`src/rtl/svf_coef_sequencer.sv`:
```
// svf_coef_sequencer
// Slews the state-variable filter coefficients F and Q1 toward host-supplied
// targets, moving at most one bounded step per audio sample. Every step is
// taken just after the DAC LR-clock rising edge, so the filter never sees a
// zipper-noise jump.
//
// Ports:
//   clk        system clock, all logic on the rising edge
//   reset      asynchronous, active-low reset
//   sample_clk DAC LR clock, asynchronous to clk
//   req        host offers new targets (accepted when req && ready)
//   f_target   requested F  (unsigned 1.17)
//   q_target   requested Q1 (unsigned 2.16)
//   ready      targets can be accepted this cycle
//   f_out      live F to the filter
//   q_out      live Q1 to the filter
//   busy       live coefficients are still moving toward the targets
//   update     one-cycle pulse when f_out/q_out change
module svf_coef_sequencer #(
  parameter int               FBITS      = 18,
  parameter int               QBITS      = 18,
  parameter int               STEP_SHIFT = 4,
  parameter logic [FBITS-1:0] F_INIT     = 18'h04000,
  parameter logic [QBITS-1:0] Q_INIT     = 18'h10000,
  parameter logic [FBITS-1:0] F_MAX      = 18'h11999,
  parameter logic [QBITS-1:0] Q_MAX      = 18'h20000
) (
  input  logic             clk,
  input  logic             reset,
  input  logic             sample_clk,
  input  logic             req,
  input  logic [FBITS-1:0] f_target,
  input  logic [QBITS-1:0] q_target,
  output logic             ready,
  output logic [FBITS-1:0] f_out,
  output logic [QBITS-1:0] q_out,
  output logic             busy,
  output logic             update
);

  // Common width so one slew function serves both coefficients.
  localparam int CW = (FBITS > QBITS) ? FBITS : QBITS;

  typedef enum logic [1:0] {
    ST_IDLE = 2'd0,
    ST_WAIT = 2'd1,
    ST_STEP = 2'd2
  } state_t;

  // One slew step: move by (target - live) >>> STEP_SHIFT, but never by less
  // than one LSB while a difference remains. The arithmetic shift can never
  // exceed the difference, so there is no overshoot and no wrap.
  function automatic logic [CW-1:0] slew_step(input logic [CW-1:0] live,
                                              input logic [CW-1:0] tgt);
    logic signed [CW:0] diff;
    logic signed [CW:0] shifted;
    logic signed [CW:0] delta;
    diff    = $signed({1'b0, tgt}) - $signed({1'b0, live});
    shifted = diff >>> STEP_SHIFT;
    if (diff == {(CW+1){1'b0}}) begin
      delta = {(CW+1){1'b0}};
    end else if (shifted == {(CW+1){1'b0}}) begin
      delta = diff[CW] ? {(CW+1){1'b1}} : {{CW{1'b0}}, 1'b1};
    end else begin
      delta = shifted;
    end
    return CW'($signed({1'b0, live}) + delta);
  endfunction

  state_t           state_q, state_d;
  logic             sync1_q, sync1_d;
  logic             sync2_q, sync2_d;
  logic             sync3_q, sync3_d;
  logic             tick_q, tick_d;
  logic             pend_q, pend_d;
  logic [FBITS-1:0] f_q, f_d, f_tgt_q, f_tgt_d;
  logic [QBITS-1:0] q_q, q_d, q_tgt_q, q_tgt_d;
  logic             ready_q, ready_d;
  logic             busy_q, busy_d;
  logic             update_q, update_d;

  logic             capture;
  logic [FBITS-1:0] f_cap, f_next;
  logic [QBITS-1:0] q_cap, q_next;

  // Next-state logic: synchronizer, capture/clamp, slew sequencing.
  always_comb begin
    state_d  = state_q;
    pend_d   = pend_q;
    f_d      = f_q;
    q_d      = q_q;
    f_tgt_d  = f_tgt_q;
    q_tgt_d  = q_tgt_q;
    update_d = 1'b0;

    // Two synchronizer stages plus an edge-detect stage; tick is registered
    // so it lands three clocks after the LR-clock rising edge.
    sync1_d = sample_clk;
    sync2_d = sync1_q;
    sync3_d = sync2_q;
    tick_d  = sync2_q & ~sync3_q;

    capture = req & ready_q;
    f_cap   = (f_target > F_MAX) ? F_MAX : f_target;
    q_cap   = (q_target > Q_MAX) ? Q_MAX : q_target;
    f_next  = FBITS'(slew_step(CW'(f_q), CW'(f_tgt_q)));
    q_next  = QBITS'(slew_step(CW'(q_q), CW'(q_tgt_q)));

    case (state_q)
      ST_IDLE: begin
        // A bare tick is meaningless here; a tick coinciding with a capture
        // is remembered so the first step is not delayed a whole sample.
        if (capture) begin
          f_tgt_d = f_cap;
          q_tgt_d = q_cap;
          if ((f_cap != f_q) || (q_cap != q_q)) begin
            state_d = ST_WAIT;
            pend_d  = tick_q;
          end else begin
            pend_d  = 1'b0;
          end
        end else begin
          pend_d = 1'b0;
        end
      end
      ST_WAIT: begin
        // Capture takes priority; any tick seen now is kept as pending.
        if (capture) begin
          f_tgt_d = f_cap;
          q_tgt_d = q_cap;
          if ((f_cap == f_q) && (q_cap == q_q)) begin
            state_d = ST_IDLE;
            pend_d  = 1'b0;
          end else begin
            pend_d  = pend_q | tick_q;
          end
        end else if (tick_q || pend_q) begin
          state_d = ST_STEP;
          pend_d  = 1'b0;
        end else begin
          pend_d  = pend_q;
        end
      end
      ST_STEP: begin
        f_d      = f_next;
        q_d      = q_next;
        update_d = (f_next != f_q) || (q_next != q_q);
        // A tick landing during the step is carried into the next WAIT.
        pend_d   = tick_q;
        if ((f_next == f_tgt_q) && (q_next == q_tgt_q)) begin
          state_d = ST_IDLE;
        end else begin
          state_d = ST_WAIT;
        end
      end
      default: begin
        state_d = ST_IDLE;
        pend_d  = 1'b0;
      end
    endcase

    ready_d = (state_d != ST_STEP);
    busy_d  = (state_d != ST_IDLE);
  end

  // State and registered outputs; reset abandons any ramp in progress.
  always_ff @(posedge clk or negedge reset) begin
    if (!reset) begin
      state_q  <= ST_IDLE;
      sync1_q  <= 1'b0;
      sync2_q  <= 1'b0;
      sync3_q  <= 1'b0;
      tick_q   <= 1'b0;
      pend_q   <= 1'b0;
      f_q      <= F_INIT;
      q_q      <= Q_INIT;
      f_tgt_q  <= F_INIT;
      q_tgt_q  <= Q_INIT;
      ready_q  <= 1'b1;
      busy_q   <= 1'b0;
      update_q <= 1'b0;
    end else begin
      state_q  <= state_d;
      sync1_q  <= sync1_d;
      sync2_q  <= sync2_d;
      sync3_q  <= sync3_d;
      tick_q   <= tick_d;
      pend_q   <= pend_d;
      f_q      <= f_d;
      q_q      <= q_d;
      f_tgt_q  <= f_tgt_d;
      q_tgt_q  <= q_tgt_d;
      ready_q  <= ready_d;
      busy_q   <= busy_d;
      update_q <= update_d;
    end
  end

  assign ready  = ready_q;
  assign busy   = busy_q;
  assign update = update_q;
  assign f_out  = f_q;
  assign q_out  = q_q;

endmodule

```
`config.mk`:
```
export PLATFORM = asap7
export DESIGN_NAME = svf_coef_sequencer
export DESIGN_NICKNAME = d
export VERILOG_FILES = /design/src/rtl/svf_coef_sequencer.sv
export SDC_FILE = /design/constraint.sdc
export NUM_CORES = 1
export LEC_CHECK = 0
export BUFFER_PORTS_ARGS = -buffer_cell BUFx4_ASAP7_75t_R
export CAP_MARGIN = 20
export CORE_MARGIN = 0.5
export CORE_UTILIZATION = 55
export CORNER = TC
export DETAILED_ROUTE_END_ITERATION = 12
export PLACE_DENSITY_LB_ADDON = 0.12
export SKIP_CTS_REPAIR_TIMING = 1
export SYNTH_ARGS = -nofsm -noshare
export SYNTH_HDL_FRONTEND = slang
export SYNTH_SLANG_ARGS = --single-unit
```
`constraint.sdc`:
```
# times in ps, capacitances in fF
create_clock -name clk -period 2090 [get_ports clk]
set_input_delay 209 -clock clk [delete_from_list [all_inputs] [get_ports clk]]
set_output_delay 209 -clock clk [all_outputs]
set_load 2 [all_outputs]
```
==> run summary, run 1 <==
Filler Cell Count = 1,594
Top_reg_cell synth = DFFASRHQNx1
Final hold violations = 0
M2 Wirelength = 1.687 mm
Sequential cell area fraction in the yosys report = 19.10%
Row cnt = 63
Syn avg cell area = 0.1233 µm²
Post-layout util = 59.92%
Tcrit/Tclk final = 50.93%
Gr usage total = 15.87%
WS Path Type = flop to flop
Cell count after synthesis = 1,304
RSZ-0062 raised after global routing = no
Setup violators final = 0
Async S/R FF share, synth = 100.0%
Placed cells = 1,536
Clock Latency Late Sink = 72 ps
Ys Warns = 1
Status = completed
Synthesis-to-layout area growth = 7.854%
Antenna viol nets, final = 0
Detailed Route Iter0 Violations = 363
Vias per Instance = 8.595
Routed Wire Length = 4.283 mm
Top-count cell post-synth = AND2x2
M3 WL = 1.980 mm
Port Buf Inserts = 78
Drt wl/cell = 2.760 µm
Most frequent cells after synthesis = 131 x AND2x2, 127 x XNOR2x2, 110 x INVx1
Vias in the first global route = 11,310
Detail Route M4 WL = 553 µm
Crit-path max FO = 11
Nature of the critical path endpoint = flop
CTS Buf Count = 9
Clk pin slew, worst setup/hold paths = 30 ps
Register Area = 30.71 µm²
Synth top area share = 19.10%
Slew at the pin with the worst max-slew slack = 233.8 ps
Die area = 327.5 µm²
Post-synth top area cell = DFFASRHQNx1
Worst EP required = 2154 ps
Clk_skew = 6.814 ps
Clock buffer depth = 2
Global placer's final weighted congestion = 0.6264
Detail Placement HPWL = 3.339 mm
Vias = 13,340
Clk sink count = 81
Finished Layout Cells = 1,552
Max_cap viols = 0
Initial cell density of the core = 55.56%
CTS tree = built
Setup TNS = 0 ps
Antenna Cells = 0
Largest net degree at the start of global routing = 62
Area of the multi-input gates = 120.4 µm²
Cell Area, Synth = 160.8 µm²
Distinct cells, synth = 49
Die W = 18.10 µm
Core area = 289.3 µm²
GRT overflow = 0
DIE HEIGHT = 18.10 µm
Share of layout cells above drive strength 1 = 41.23%
Period minus WS final = 1064 ps
#FFs+latches synth = 81
H-tree levels = 3
Root Buffer Master = BUFx4
First drt pass iteration count = 4
Io pins = 79
Max Slew Vio Count = 0
Worst Hold Class = flop to flop
Rel. slew slack = 26.94%
Global-route wire length before repair = 6.408 mm
WP data arrival = 1128 ps
Fin nets = 1,463
Fmax = 0.9395 GHz
Crit start category = flop
DRC violations left = 0
Top post-synthesis cells by area = DFFASRHQNx1 19%, XNOR2x2 13%, AND2x2 7.1%, AO21x1 5.1%, AND3x1 4.2%
[metal layers]
layer	up-vias	global-route usage, %	share of wire, %
M7	-	0	0
M1	4758	-	-
M4	78	3.108	13
M3	1024	30.12	46
M5	2	2.107	1.4
M2	7478	42.36	39
M6	0	0	0.070
[path summary, 6_finish.rpt]
| kind | endpoint | slack (ps) | cells after the start | from |
|---|---|---|---|---|
| worst max register to register | state_q[0]$_DFF_PN0_ | 1026 | 26 | f_out[4]$_DFFE_PN0P_ |
| max in group asynchronous | ready$_DFF_PN1_ | 1767 | 2 | reset |
| worst min-delay path | sync2_q$_DFF_PN0_ | 46 | 1 | sync1_q$_DFF_PN0_ |
| worst max-delay path | state_q[0]$_DFF_PN0_ | 1026 | 26 | f_out[4]$_DFFE_PN0P_ |
| min in group asynchronous | f_out[16]$_DFFE_PN0P_ | 139 | 1 | reset |
| worst min register to register | sync2_q$_DFF_PN0_ | 46 | 1 | sync1_q$_DFF_PN0_ |
[kinds of logic (layout without fill, tap and decap cells)]
family | Yosys count | in the layout | share of synthesized area (%)
and+or+nand+nor | 505 | 505 | 29.39
AOI/OAI and AO/OA | 349 | 349 | 26.07
xor gates and xnor gates | 170 | 170 | 17.07
buffers and inverters | 170 | 212 | 5.977
DFF | 81 | 81 | 19.10
adders and majority gates | 28 | 28 | 2.376
other | 1 | 81 | 0.02721
[layout make-up]
| cell class | instances | share of cell area, % |
|---|---|---|
| tap | 126 | 2.119 |
| clock inverter | 6 | 0.3616 |
| timing repair buffer | 81 | 4.743 |
| inverter | 115 | 2.952 |
| multi-input combinational | 1052 | 69.44 |
| sequential | 81 | 17.71 |
| clock buffer | 10 | 0.6307 |
| tie | 81 | 2.043 |
[worst max-delay path: stages (launching register included)]
cell and delay [ps]:
DFFASRHQNx1 103, XNOR2x2 50, OA211x2 37, OA31x2 39, OR4x1 66, AOI21x1 26
NOR2x1 21, OR5x1 51, OR4x1 50, OAI21x1 21, AND2x2 26, FAx1 31
AND2x2 36, OA211x2 31, AO21x1 23, OR3x1 31, MAJx2 32, XNOR2x2 33
XNOR2x2 36, OR4x1 32, OR3x1 31, OR5x1 45, OR4x1 38, OR5x1 45
OR5x1 47, OR4x1 41, AO221x1 32
[placed cells by master, fill, tap and decap left out, drive strengths merged, types with 9 or more instances in the layout]
cell type	instances
AND2	132
AND3	77
AND4	19
AO21	97
AO22	12
AO221	13
AO32	21
AOI21	16
AOI22	9
BUF	91
DFFASRHQN	81
INV	121
MAJ	26
NAND2	77
NAND3	12
NOR2	47
NOR3	11
OA21	56
OA211	50
OAI21	28
OR2	29
OR3	52
OR4	28
OR5	15
TIEHI	81
XNOR2	139
XOR2	31
[flip-flops by register name (all words and copies together), names as in the netlist]
register / flops
busy: 1
f_out: 18
f_tgt_q: 17
pend_q: 1
q_out: 18
q_tgt_q: 18
ready: 1
state_q: 2
sync1_q: 1
sync2_q: 1
sync3_q: 1
tick_q: 1
update: 1
[through the flow]
step	instance area [µm²]	setup WS [ps]	hold slack, ps
6_report	173.4	1026	45.72
5_1_grt	173.4	1002	48.48
4_1_cts	173.4	1032	45.96
3_5_place_dp	171.7	1039	47.61
3_3_place_gp	171.7	1050	46.70
2_1_floorplan	164.3	1111	46.63
Power of run 1 is left out: the tool's default activity adds up to more than one toggle a clock period on the data nets, which glitch-free logic cannot reach.
==> inputs of run 2 (changes only) <==
clock period = 910 ps   (was 2090 ps; I/O delays follow)
==> run 2 against run 1 <==
  * The run now ends with setup timing unresolved
  * Via count is 5.6% higher
  * Clock skew is 0.49 ps lower
  * Non-clock buffer count is 199 higher
  * Count of clock-buffer cells in the layout stayed put
  * Setup slack worse by 1100 ps
  * Die area stayed put
  * Highest routed layer unchanged
  * First-iteration DRC count is 5.8% higher
==> run summary, run 2 (synthesized netlist as in run 1, its figures left out) <==
Nature of the critical path endpoint = flop
Rel. slew slack = 21.79% (-5.1 points)
RSZ-0062 raised after global routing = yes
Tcrit/Tclk final = 104.1% (+53 points)
Fmax = 1.055 GHz (+12%)
Die area = 327.5 µm² (unchanged)
Initial cell density of the core = 55.56% (unchanged)
Antenna Cells = 0 (unchanged)
Area of the multi-input gates = 120.5 µm² (about the same)
Global-route wire length before repair = 6.654 mm (+3.8%)
Io pins = 79 (unchanged)
CP max stage delay = 78 ps (-25 ps)
Leading cell type in the layout, fill and taps excluded = BUFx3
WS Path Type = flop to flop
Final hold violations = 0 (unchanged)
Design Area, Final = 191.3 µm² (+10%)
Slew at the pin with the worst max-slew slack = 250.3 ps (+16.48 ps)
H-tree levels = 3 (unchanged)
Vias per Instance = 8.046 (-6.4%)
Placed Area = 189.0 µm² (+10%)
Detailed Route Iter0 Violations = 384 (+5.8%)
M2 Wirelength = 1.654 mm (-2.0%)
Fin nets = 1,662 (+14%)
Drt wl/cell = 2.523 µm (-8.6%)
M3 WL = 2.052 mm (+3.6%)
Max Slew Vio Count = 0 (unchanged)
Max layer used = M6
Buf/Inv on CP = 0 (unchanged)
DIE HEIGHT = 18.10 µm (unchanged)
Vias in the first global route = 12,300 (+8.7%)
Detail Route M4 WL = 651 µm (+18%)
Gr usage total = 16.46% (+0.59 points)
First drt pass iteration count = 4 (unchanged)
Crit-path max FO = 6 (-5)
Share of layout cells above drive strength 1 = 48.68% (+7.4 points)
Clock buffer depth = 2 (unchanged)
Root Buffer Master = BUFx4
Clk pin slew, worst setup/hold paths = 29 ps (about the same)
Port Buf Inserts = 78 (unchanged)
Register Area = 30.71 µm² (unchanged)
Core area = 289.3 µm² (unchanged)
Worst EP required = 974 ps (-1180 ps)
Clk sink count = 81 (unchanged)
Worst Hold Class = primary input to asynchronous set/reset pin
Placed cells = 1,729 (+13%)
Period minus WS final = 947.5 ps (-116.9 ps)
CTS tree = built
PnR worst setup slack = -37.49 ps (-1063 ps)
Vias = 14,090 (+5.6%)
Slowest CP cell = DFFASRHQNx1
Largest net degree at the start of global routing = 59 (-4.8%)
Routed Wire Length = 4.418 mm (+3.2%)
Synthesis-to-layout area growth = 19.00%
Antenna viol nets, final = 0 (unchanged)
CTS Buf Count = 9 (unchanged)
Failing checks = setup timing
CP delay by family, top = simple AND/OR/NAND/NOR gates
Detail Placement HPWL = 3.584 mm (+7.4%)
Die W = 18.10 µm (unchanged)
Global placer's final weighted congestion = 0.6351 (+1.4%)
WP data arrival = 1011 ps (-117 ps)
Crit start category = flop
GRT overflow = 0 (unchanged)
Row cnt = 63 (unchanged)
Most frequent cells in the layout = 196 x BUFx3, 129 x AND2x2, 127 x XNOR2x2
Clk_skew = 6.328 ps (-0.4853 ps)
Clock Latency Late Sink = 71 ps (about the same)
Setup violators final = 2 (+2)
Finished Layout Cells = 1,751 (+13%)
Filler Cell Count = 1,613 (+1.2%)
Status = complete, but fails checks
Max_cap viols = 0 (unchanged)
DRC violations left = 0 (unchanged)
## run 2: cell count changes in the layout (fill, tap and decap cells not counted), sizes merged
cell  before  now
BUF       91  290
## run 2: cell type report
class | instances | share of cell area (%)
clock inverters | 6 | 0.3201
repair buffers | 280 | 13.57
multi-input cells | 1052 | 63.00
well taps | 126 | 1.921
clock buffers | 10 | 0.5868
inverters | 115 | 2.706
tie cells | 81 | 1.852
flip-flops and latches | 81 | 16.05
## run 2: path summary, 6_finish.rpt
check / startpoint / endpoint / slack, ps / cells past startpoint
worst max-delay path: f_out[3]$_DFFE_PN0P_ / state_q[0]$_DFF_PN0_ / -37 / 26
worst min-delay path: reset / f_tgt_q[15]$_DFFE_PN0P_ / 23 / 1
worst max register to register: f_out[3]$_DFFE_PN0P_ / state_q[0]$_DFF_PN0_ / -37 / 26
worst min register to register: sync1_q$_DFF_PN0_ / sync2_q$_DFF_PN0_ / 46 / 1
max in group asynchronous: reset / ready$_DFF_PN1_ / 717 / 2
min in group clk: sample_clk / sync1_q$_DFF_PN0_ / 24 / 1
## run 2: per-stage QoR
| stage | utilization, % | hold WS (ps) | setup WS, ps | setup TNS, ps |
|---|---|---|---|---|
| 2_1_floorplan | - | 46.63 | -24.94 | -40.91 |
| 3_3_place_gp | 65.32 | 47.25 | -24.51 | -40.63 |
| 3_5_place_dp | 65.32 | 48.85 | -35.42 | -62.75 |
| 4_1_cts | 65.92 | 22.82 | -43.97 | -78.68 |
| 5_1_grt | 66.12 | 16.98 | -54.60 | -100.6 |
| 6_report | 66.12 | 23.03 | -37.49 | -66.06 |
## run 2: layer usage
metal	vias up	GRT usage, %
M1	5165	-
M2	7734	42.98
M3	1107	31.63
M4	80	3.858
M5	2	2.069
M6	0	0
M7	-	0
## run 2: worst reg2reg max path: cells and delay by family, from the launching register on
| kind | cells | stage delay (ps) |
|---|---|---|
| and+or+nand+nor | 13 | 464 |
| AOI/OAI and AO/OA | 7 | 219 |
| xor gates and xnor gates | 4 | 130 |
| DFF | 1 | 78 |
| adders and majority gates | 2 | 51 |
Power of run 2 is left out for the same reason.
==> inputs of run 3 (changes only) <==
REMOVE_ABC_BUFFERS = 1   (was unset)
==> run 3 against run 2 <==
  * The run still ends with setup timing unresolved
  * Via count is 0.77% lower
  * Cell count increased by 1.1%
  * Die area stayed put
  * Critical path type unchanged
  * Largest cell class unchanged
==> run summary, run 3 (synthesized netlist as in run 1, its figures left out) <==
WP data arrival = 1016 ps (+5 ps)
CP delay by family, top = simple AND/OR/NAND/NOR gates
Io pins = 79 (unchanged)
Slew at the pin with the worst max-slew slack = 240.1 ps (-10.20 ps)
M2 Wirelength = 1.455 mm (-12%)
Fin nets = 1,682 (+1.2%)
Post-place setup slack = -63.32 ps (-27.90 ps)
Worst r2r path cells = 28 (+7.7%)
Status = complete, but fails checks
Share of layout cells above drive strength 1 = 49.18% (+0.50 points)
PnR worst setup slack = -41.05 ps (-3.567 ps)
Worst EP required = 975 ps (about the same)
CTS Buf Count = 9 (unchanged)
Crit-path max FO = 4 (-2)
Reg-to-Reg End = state_q[0]$_DFF_PN0_
Row cnt = 63 (unchanged)
CP Capture Point = state_q[0]$_DFF_PN0_
RSZ-0062 raised after global routing = yes
Finished Layout Cells = 1,771 (+1.1%)
CTS tree = built
Leading cell type in the layout, fill and taps excluded = BUFx3
DIE HEIGHT = 18.10 µm (unchanged)
Drt wl/cell = 2.477 µm (-1.8%)
Antenna Cells = 0 (unchanged)
Slowest CP cell = DFFASRHQNx1
Period minus WS final = 951.1 ps (+3.567 ps)
Rel. slew slack = 24.98% (+3.2 points)
Buf/Inv on CP = 2 (+2)
Routed Wire Length = 4.386 mm (-0.72%)
Synthesis-to-layout area growth = 20.07%
Root Buffer Master = BUFx4
Vias = 13,980 (-0.77%)
WS Path Type = flop to flop
Antenna viol nets, final = 0 (unchanged)
Worst path depth = 28 (+7.7%)
Failing checks = setup timing
Max layer used = M6
Max Slew Vio Count = 0 (unchanged)
Max_cap viols = 0 (unchanged)
Clk pin slew, worst setup/hold paths = 29 ps (about the same)
Filler Cell Count = 1,636 (+1.4%)
Worst R2R Setup Slack = -41 ps (-4 ps)
Hold path start = sample_clk
DRC violations left = 0 (unchanged)
Worst Hold Class = primary input to flop
Placed Area = 190.6 µm² (+0.83%)
Initial cell density of the core = 55.56% (unchanged)
H-tree levels = 3 (unchanged)
Core area = 289.3 µm² (unchanged)
Die W = 18.10 µm (unchanged)
Setup violators final = 2 (unchanged)
Final hold violations = 0 (unchanged)
Die area = 327.5 µm² (unchanged)
Fmax = 1.051 GHz (-0.38%)
Crit start category = flop
Global-route wire length before repair = 6.590 mm (-0.96%)
Vias in the first global route = 12,500 (+1.6%)
Setup TNS = -73.23 ps (-7.174 ps)
Design Area, Final = 193.0 µm² (+0.90%)
Tcrit/Tclk final = 104.5% (+0.39 points)
CP Launch Point = f_tgt_q[5]$_DFFE_PN0P_
Clk sink count = 81 (unchanged)
M3 WL = 2.292 mm (+12%)
Detail Route M4 WL = 534 µm (-18%)
Detailed Route Iter0 Violations = 340 (-11%)
GRT overflow = 0 (unchanged)
CP max stage delay = 67 ps (-11 ps)
Clock buffer depth = 2 (unchanged)
Port Buf Inserts = 78 (unchanged)
Most frequent cells in the layout = 217 x BUFx3, 130 x AND2x2, 127 x XNOR2x2
Vias per Instance = 7.893 (-1.9%)
Placed cells = 1,750 (+1.2%)
Clk_skew = 6.013 ps (-0.3150 ps)
Gr usage total = 16.42% (-0.045 points)
First drt pass iteration count = 5 (+1)
Clock Latency Late Sink = 70 ps (about the same)
R2R Path Start = f_tgt_q[5]$_DFFE_PN0P_
Global placer's final weighted congestion = 0.6067 (-4.5%)
Largest net degree at the start of global routing = 50 (-15%)
Detail Placement HPWL = 3.568 mm (-0.45%)
Nature of the critical path endpoint = flop
run 3: cell type report:
class	count	area, µm²	area share, %
clock buffer	9	0.9185	0.4759
clock inverter	7	0.8602	0.4457
inverter	115	5.132	2.659
multi-input combinational	1052	120.5	62.44
sequential	81	30.71	15.91
tap	126	3.674	1.903
tie	81	3.543	1.835
timing repair buffer	300	27.67	14.34
run 3: worst min path at each step:
stage | to | slack (ps) | cells after the start
6_report | sync1_q$_DFF_PN0_ | 26 | 1
5_1_grt | sync1_q$_DFF_PN0_ | 18 | 1
2_1_floorplan | sync2_q$_DFF_PN0_ | 47 | 1
3_5_place_dp | sync2_q$_DFF_PN0_ | 47 | 1
4_1_cts | sync1_q$_DFF_PN0_ | 22 | 1
3_3_place_gp | sync2_q$_DFF_PN0_ | 47 | 1
run 3: stage by stage:
| step | hold WS, ps | utilization (%) |
|---|---|---|
| after CTS | 21.88 | 66.48 |
| after floorplan | 46.63 | - |
| final | 25.88 | 66.71 |
| after detailed placement | 47.29 | 65.86 |
| after global placement | 46.68 | 65.86 |
| after global routing | 18.25 | 66.71 |
run 3: worst register-to-register path, delay by kind of cell (launching register included):
family	cells	stage delay, ps
AO/OA/AOI/OAI	5	141
buffers and inverters	2	40
adder cells (fa/ha/maj)	2	50
AND/OR/NAND/NOR	15	516
flip-flops	1	67
XOR/XNOR	4	134
run 3: routing by layer:
metal	vias to the layer above	GRT usage, %
M1	5199	-
M2	7699	36.31
M3	987	36.19
M4	92	3.640
M5	2	3.280
M6	0	0
M7	-	0
Power of run 3 is left out for the same reason.
